--- src/rtl/mem_if_pkg.sv ---
// mem_if_pkg: shared state encodings, access classes and width defaults for the memory request path.
package mem_if_pkg;
  localparam int ADDR_W_DEF = 13;
  localparam int DATA_W_DEF = 13;
  localparam logic [1:0] IDLE = 2'd0;
  localparam logic [1:0] REQ = 2'd1;
  localparam logic [1:0] RESP = 2'd2;
  typedef enum logic [1:0] {FETCH, LOAD, STORE} cls_e;
endpackage

--- src/rtl/mem_req_arb.sv ---
// mem_req_arb: 2-way round-robin arbiter between fetch and data requests; last grant starts at data.
module mem_req_arb (
  input  logic clk,
  input  logic reset,
  input  logic fetch_req,
  input  logic data_req,
  input  logic accept,
  output logic grant_fetch,
  output logic grant_data
);
  logic last_data;
  assign grant_fetch = fetch_req & (~data_req | last_data);
  assign grant_data = data_req & (~fetch_req | ~last_data);
  always_ff @(posedge clk)
    if (reset) last_data <= 1'b1;
    else if (accept) last_data <= grant_data;
endmodule

--- src/rtl/mem_request_ctrl.sv ---
// mem_request_ctrl: arbitrated initiator of the memory request/Done handshake.
// Define MEM_TIMEOUT_EN to abort accesses whose Done never arrives.
module mem_request_ctrl
  import mem_if_pkg::*;
#(
  parameter int ADDR_W = ADDR_W_DEF,
  parameter int DATA_W = DATA_W_DEF,
  parameter int MEM_DEPTH = 13,
  parameter int TIMEOUT = 8
) (
  input  logic              clk,
  input  logic              reset,
  input  logic              fetch_req,
  input  logic [ADDR_W-1:0] fetch_addr,
  output logic              fetch_ack,
  output logic [DATA_W-1:0] instr_out,
  input  logic              data_req,
  input  logic              data_we,
  input  logic [ADDR_W-1:0] data_addr,
  input  logic [DATA_W-1:0] data_wdata,
  output logic              data_ack,
  output logic [DATA_W-1:0] data_rdata,
  output logic              addr_err,
  output logic              busy,
  output logic [ADDR_W-1:0] mem_address,
  output logic [DATA_W-1:0] mem_data_in,
  output logic              mem_write,
  output logic              mem_read,
  output logic              mem_instruction,
  input  logic              mem_done,
  input  logic [DATA_W-1:0] mem_data_out
);
  logic [1:0] state;
  cls_e cls, nc;
  logic gf, gd, accept, oor, tmo, finish;
  logic [ADDR_W-1:0] a;
  mem_req_arb u_arb (
    .clk(clk), .reset(reset), .fetch_req(fetch_req), .data_req(data_req),
    .accept(accept), .grant_fetch(gf), .grant_data(gd)
  );
  assign accept = (state == IDLE) && (fetch_req || data_req);
  assign nc = gd ? (data_we ? STORE : LOAD) : FETCH;
  assign a = gf ? fetch_addr : data_addr;
  assign oor = a >= ADDR_W'(MEM_DEPTH);
  assign busy = state != IDLE;
`ifdef MEM_TIMEOUT_EN
  localparam int CW = $clog2(TIMEOUT + 1);
  logic [CW-1:0] cnt;
  // Done on the expiry edge still counts as a normal completion.
  assign tmo = (state == REQ) && !mem_done && (cnt == CW'(TIMEOUT - 1));
  always_ff @(posedge clk)
    if (reset) cnt <= '0;
    else cnt <= (state == REQ) ? cnt + 1'b1 : '0;
`else
  assign tmo = 1'b0;
`endif
  assign finish = (state == REQ) && (mem_done || tmo);
  always_ff @(posedge clk) begin
    if (reset) begin
      state <= IDLE;
      cls <= FETCH;
      fetch_ack <= 1'b0;
      data_ack <= 1'b0;
      addr_err <= 1'b0;
      instr_out <= '0;
      data_rdata <= '0;
      mem_address <= '0;
      mem_data_in <= '0;
      mem_write <= 1'b0;
      mem_read <= 1'b0;
      mem_instruction <= 1'b0;
    end else begin
      fetch_ack <= 1'b0;
      data_ack <= 1'b0;
      addr_err <= 1'b0;
      if (accept) begin
        cls <= nc;
        if (oor) begin
          state <= RESP;
          fetch_ack <= gf;
          data_ack <= gd;
          addr_err <= 1'b1;
          if (gf) instr_out <= '0;
          else if (nc == LOAD) data_rdata <= '0;
        end else begin
          state <= REQ;
          mem_address <= a;
          if (nc == STORE) mem_data_in <= data_wdata;
          mem_read <= nc != STORE;
          mem_write <= nc == STORE;
          mem_instruction <= gf;
        end
      end else if (finish) begin
        state <= RESP;
        mem_read <= 1'b0;
        mem_write <= 1'b0;
        mem_instruction <= 1'b0;
        fetch_ack <= cls == FETCH;
        data_ack <= cls != FETCH;
        addr_err <= !mem_done;
        if (cls == FETCH) instr_out <= mem_done ? mem_data_out : '0;
        else if (cls == LOAD) data_rdata <= mem_done ? mem_data_out : '0;
      end else if (state == RESP) state <= IDLE;
    end
  end
endmodule

--- config.mk ---
export PLATFORM = ihp-sg13g2
export DESIGN_NAME = mem_request_ctrl
export DESIGN_NICKNAME = d
export VERILOG_FILES = /design/src/rtl/mem_if_pkg.sv /design/src/rtl/mem_req_arb.sv /design/src/rtl/mem_request_ctrl.sv
export SDC_FILE = /design/constraint.sdc
export NUM_CORES = 1
export LEC_CHECK = 0
export ABC_AREA = 1
export BUFFER_PORTS_ARGS = -buffer_cell sg13g2_buf_2
export CAP_MARGIN = 20
export CORE_MARGIN = 25
export CORE_UTILIZATION = 45
export DETAILED_ROUTE_END_ITERATION = 7
export PLACE_DENSITY_LB_ADDON = 0.08
export SYNTH_ARGS = -nofsm -noshare
export SYNTH_HDL_FRONTEND = slang
export SYNTH_HIERARCHICAL = 1
export SYNTH_SLANG_ARGS = --single-unit
--- constraint.sdc ---
create_clock -name clk -period 2.8 [get_ports clk]
set_clock_uncertainty 0.2 [all_clocks]
set_input_delay 0.42 -clock clk [delete_from_list [all_inputs] [get_ports clk]]
set_output_delay 0.42 -clock clk [all_outputs]
set_load 0.01 [all_outputs]
==> results of run 1 <==
[logic make-up (layout without fill, tap and decap cells)]
family | after synthesis | in the layout | share of synthesized area, %
AO/OA/AOI/OAI | 49 | 49 | 7.89
other | 2 | 63 | 0.250
flip-flops | 63 | 63 | 53.1
buffers and inverters | 54 | 194 | 8.86
AND/OR/NAND/NOR | 195 | 195 | 29.9
[per-layer routing]
metal	part of all wire (%)	up-vias	global-route usage, %
Metal5	0	-	0
Metal4	0.72	0	0
Metal3	44	16	10.4
Metal2	55	1120	16.6
Metal1	-	1535	-
[power by group]
part / total [uW] / switching, uW / internal [uW]
logic: 208 / 120 / 88.1
clock network: 673 / 243 / 430
registers: 1270 / 12.6 / 1260
total: 2160 / 375 / 1780
[per-stage QoR]
stage	cells	setup WS (ns)	total power [uW]	instance area, um^2
after CTS	564	0.514	2170	7590
after detailed placement	546	0.209	1490	7200
after global placement	546	0.294	1490	7200
after floorplan	424	0.960	1430	6260
after global routing	564	0.274	2240	7590
final	564	0.526	2160	7590
[layout make-up]
cell class | count | area share, %
Sequential cell | 63 | 40.6
Tie cell | 63 | 6.02
Inverter | 35 | 2.84
Timing Repair Buffer | 141 | 16.3
Clock inverter | 1 | 0.0717
Multi-Input combinational cell | 244 | 29.0
Clock buffer | 17 | 5.16
[cells in the mapped netlist, types with 6 or more instances]
| cell | instances | area share [%] |
|---|---|---|
| sg13g2_a21oi_1 | 23 | 3.6 |
| sg13g2_and3_1 | 9 | 2.0 |
| sg13g2_buf_1 | 8 | 1.0 |
| sg13g2_dfrbpq_1 | 63 | 53 |
| sg13g2_inv_1 | 29 | 2.7 |
| sg13g2_nand2_1 | 77 | 9.6 |
| sg13g2_nand2_2 | 6 | 1.1 |
| sg13g2_nand3_1 | 17 | 2.7 |
| sg13g2_nor2_1 | 36 | 4.5 |
| sg13g2_nor2_2 | 12 | 2.2 |
| sg13g2_nor2b_1 | 11 | 1.7 |
| sg13g2_nor2b_2 | 10 | 2.2 |
| sg13g2_nor3_2 | 10 | 2.8 |
| sg13g2_o21ai_1 | 22 | 3.4 |
[critical path: cells and delay by family (launching register included)]
kind / cells / cell delay [ns]
flops: 1 / 0.21
buf+inv: 5 / 0.70
simple gates: 12 / 1.05
[how the worst max path moves through the flow]
stage                         start  cells after the start      endpoint  slack [ns]
global route        u_arb/last_data                     17  instr_out[5]        0.27
finish              u_arb/last_data                     17  instr_out[5]        0.53
global placement           data_req                     18  instr_out[4]        0.29
detailed placement         data_req                     18  instr_out[5]        0.21
floorplan                  data_req                     17  instr_out[0]        0.96
CTS                 u_arb/last_data                     17  instr_out[5]        0.51
[flip-flops by register name, summed over array words and instances, names as in the netlist]
| register | count |
|---|---|
| mem_data_in | 13 |
| state | 2 |
| cls | 2 |
| instr_out | 13 |
| fetch_ack | 1 |
| mem_instruction | 1 |
| addr_err | 1 |
| u_arb/last_data | 1 |
| mem_read | 1 |
| data_rdata | 13 |
| data_ack | 1 |
| mem_write | 1 |
| mem_address | 13 |
==> results.toml, run 1 <==
[timing]
setup_viol_count_final = 0
max_freq_mhz = 440
worstMarginPinSlew_ns = 0.324
maxSlewViolCount = 0
fin_worst_hold_slack_ns = 0.0706
crit_path_time_final_ns = 2.27
rsz0062_at_grt = "false"
max_fanout_violation_count = 1
fin_crit_sh_pct = 81.2
report.final.hold_viol_count = 0
setup-tns-final_ns = 0
timing.slew.headroom_pct = 87.1

[placement]
port-buffer-count = 116
dpl.hpwl_um = 10400
place_congestion = 0.561

[grt]
grt_max_degree = 17
first_global_vias = 2922
total_routing_usage_reported_by_global_routing_pct = 6.59
grt_remaining_overflow = 0
antenna_violations_before_repair = 0
wire_length_of_the_first_global_routing_pass_um = 19400

[critical_path]
worstReg2RegStart = "u_arb/last_data"
critical_path_peak_fanout = 8
crit_path_max_incr_delay_ns = 0.25
worstPathArrival_ns = 2.27
regToRegSetupSlack_ns = 0.53
crit-reg2reg-capture = "instr_out[5]"
r2r_cells = 17
path_cells = "nor2b_1 > nor2b_1 > inv_2 > buf_1 > nand2_1 > nand2_1 > nor2_1 > nor2_1 > nor2_1 > nand2_2 > inv_2 > nand2_2 > nand3_1 > buf_1 > buf_1 > nor2b_2 > nor3_2"
endpoint_kind = "flip-flop"
cell_with_the_biggest_individual_delay_on_the_critical_path = "sg13g2_buf_1"
critical_path_class = "reg -> reg"
crit_path_start_kind = "flip-flop"
timing.critical_path.required_ns = 2.80

[final_layout]
antenna-diode-count = 0
area_growth_pct = 30.5
post-route-util_pct = 61.4
num-fill-cells = 686
ff_latch_area_mm2 = 0.00309
final_net_count = 623
multiInputGateArea_mm2 = 0.00220
mostFrequentLayoutCell = "sg13g2_buf_2"
most_frequent_cells_in_the_layout = "sg13g2_buf_2, sg13g2_nand2_1, sg13g2_dfrbpq_1, sg13g2_tiehi, sg13g2_nor2_1"
share_of_final_layout_standard_cells_stronger_than_drive_strength_1_pct = 31.9

[status]
violations = "max-fanout violations"
run_status = "finished with violations"

[floorplan]
chipWidth_um = 164
vertical_die_dimension_um = 164
count_of_inserted_tapcells = 0
die_area_mm2 = 0.0268
row_count = 29
pin_count = 117
core-area_mm2 = 0.0124
floorplan.initialDensity_pct = 47.0

[clocking]
clk_pin_slew_ns = 0.03
htree_levels = 4
cts_made_buffers = 17
clk_latency_ns = 0.32
cts-root-to-sink-buffers = 2
clock_tree_from_tritoncts = "built"
cts.sinks = 63
cts-root-buf = "sg13g2_buf_4"
cts_resized = 0
cts.hold.buffers_added = 0
cts_setup_buffers = 0

[synth]
postSynthCellCount = 363
synth.cell_area_mm2 = 0.00582
synthesis.area_per_instance_um2 = 16.0
synth-main-ff-cell = "sg13g2_dfrbpq_1"
yosys_reg_bits = 63
post_synth_num_cell_types = 28
ys.warnings.count = 4
seq_area_frac_synth_pct = 53.1

[pwr]
leakagePower_uw = 0.337
irDropWorstVdd_v = 0.0259
powerDensity_mw_per_mm2 = 284

[detailed_routing]
metal4WireLength_um = 90
wl_metal3_um = 5470
post-route-drc-count = 0
final_antenna_net_count = 0
vias_per_cell = 4.74
drt_pre_antenna_iters = 4
drt_first_iter_violations = 113
metal2Wirelength_um = 6910
vias = 2671
wl_per_cell_um = 22.1
detail_route.wirelength_um = 12500

[min_path]
hold_path_end = "addr_err"
min_path_cells = 2
holdCritPathClass = "in -> reg"
hold_path_startpoint = "reset"

[job]
max_cap_violations = 0
(Power assumes the default switching activity.)
==> run 2: changes to the inputs <==
- clock period: 2.8 -> 2.1 ns (I/O delays scaled with it)
==> run 2 against run 1 <==
Compared with the run above: the flow still finishes with violations (max-fanout violations); sequential cell count is the same; design area rose by 4.7%; largest cell class unchanged; largest power group unchanged; worst setup slack got worse by 0.27 ns; die area is the same; sequential power up 34%; critical path type unchanged; critical endpoint is now mem_address[12].
==> results.toml, run 2 (same netlist as run 1, synthesis figures left out) <==
[status]
run_status = "finished with violations"
violations = "max-fanout violations"

[grt]
grt_remaining_overflow = 0
first_global_vias = 2929
wire_length_of_the_first_global_routing_pass_um = 19000
antenna_violations_before_repair = 0
grt_max_degree = 17
total_routing_usage_reported_by_global_routing_pct = 6.57

[clocking]
clock_tree_from_tritoncts = "built"
htree_levels = 4
clk_latency_ns = 0.33
cts.sinks = 63
cts.hold.buffers_added = 15
cts_made_buffers = 17
cts_resized = 0
cts-root-to-sink-buffers = 2
clk_pin_slew_ns = 0.03
cts_setup_buffers = 0
cts-root-buf = "sg13g2_buf_4"

[timing]
timing.final.ws_setup_ns = 0.258
report.final.hold_viol_count = 0
worstMarginPinSlew_ns = 0.247
timing.slew.headroom_pct = 90.1
setup_viol_count_final = 0
setup-tns-final_ns = 0
crit_path_time_final_ns = 1.84
maxSlewViolCount = 0
fin_crit_sh_pct = 87.7
max_freq_mhz = 543
max_fanout_violation_count = 1
rsz0062_at_grt = "false"

[placement]
dpl.cell_count = 552
place_congestion = 0.559
port-buffer-count = 116
dpl.hpwl_um = 10300
post-place-ws_ns = 0.0285

[detailed_routing]
wl_metal3_um = 5440
drt_pre_antenna_iters = 6
drt_first_iter_violations = 147
post-route-drc-count = 0
wl_per_cell_um = 21.6
vias = 2774
vias_per_cell = 4.74
metal4WireLength_um = 160
metal2Wirelength_um = 7040
detail_route.wirelength_um = 12600
final_antenna_net_count = 0

[job]
max_cap_violations = 0

[floorplan]
die_area_mm2 = 0.0268
pin_count = 117
chipWidth_um = 164
vertical_die_dimension_um = 164
floorplan.initialDensity_pct = 47.0
core-area_mm2 = 0.0124
count_of_inserted_tapcells = 0
row_count = 29

[critical_path]
critical_path_class = "reg -> reg"
crit_top_cell = "sg13g2_buf_1"
critical_path_peak_fanout = 8
timing.critical_path.required_ns = 2.11
endpoint_kind = "flip-flop"
worstPathArrival_ns = 1.85
crit_path_max_incr_delay_ns = 0.21
crit_path_start_kind = "flip-flop"
path_cells = "nor2b_1 > nor2b_1 > buf_2 > buf_1 > nand2_1 > o21ai_1 > nor2_1 > nor2b_2 > nand2_2 > inv_2 > nand2_2 > buf_1 > buf_1 > and3_1"
cell_with_the_biggest_individual_delay_on_the_critical_path = "sg13g2_dfrbpq_1"

[final_layout]
share_of_final_layout_standard_cells_stronger_than_drive_strength_1_pct = 32.3
most_frequent_cells_in_the_layout = "sg13g2_buf_2, sg13g2_nand2_1, sg13g2_dfrbpq_1, sg13g2_tiehi, sg13g2_nor2_1"
final_net_count = 644
mostFrequentLayoutCell = "sg13g2_buf_2"
layout.cells.non_filler = 585
antenna-diode-count = 0
area_growth_pct = 36.7

[min_path]
holdCritPathClass = "in -> reg"

[pwr]
irDropWorstVdd_v = 0.00671
leakagePower_uw = 0.320
powerDensity_mw_per_mm2 = 366
-- run 2: cell types whose count changed in the layout (fill, tap and decap cells not counted), sizes merged --
cell and change:
dlygate4sd3 +15, buf +6
-- run 2: worst paths after layout --
check / startpoint / to / slack [ns] / cells after the start
max reg2reg: u_arb/last_data / mem_address[12] / 0.26 / 14
min: data_we / cls[0] / 0.02 / 4
min reg2reg: mem_address[11] / mem_address[11] / 0.08 / 1
max: u_arb/last_data / mem_address[12] / 0.26 / 14
-- run 2: routing by layer --
| metal | part of all wire, % | global-route usage (%) |
|---|---|---|
| Metal5 | 0 | 0 |
| Metal4 | 1.3 | 0 |
| Metal3 | 43 | 10.2 |
| Metal2 | 56 | 16.8 |
-- run 2: through the flow --
step                hold slack (ns)  power, uW  instance area (um^2)  utilization [%]
floorplan                    0.0845       1910                  6260                -
global placement             0.0734       2000                  7310             59.1
detailed placement           0.0739       2000                  7310             59.1
CTS                          0.0110       2940                  7950             64.3
global route                 0.0124       3030                  7950             64.3
finish                       0.0185       2910                  7950             64.3
-- run 2: area by class of cell --
cell class	instances	area, um^2
Fill cell	676	4420
Multi-Input combinational cell	244	2200
Clock inverter	1	5.44
Timing Repair Buffer	162	1590
Inverter	35	216
Clock buffer	17	392
Sequential cell	63	3090
Tie cell	63	457
-- run 2: critical path, delay by kind of cell, from the launching register on --
kind,cells,cell delay [ns]
compound gates,1,0.05
simple gates,8,0.59
flops,1,0.21
buf+inv,5,0.67
-- run 2: report_power, final --
part	switching [uW]	internal (uW)
sequential	16.4	1680
clock	333	574
combinational	162	144
total	511	2400
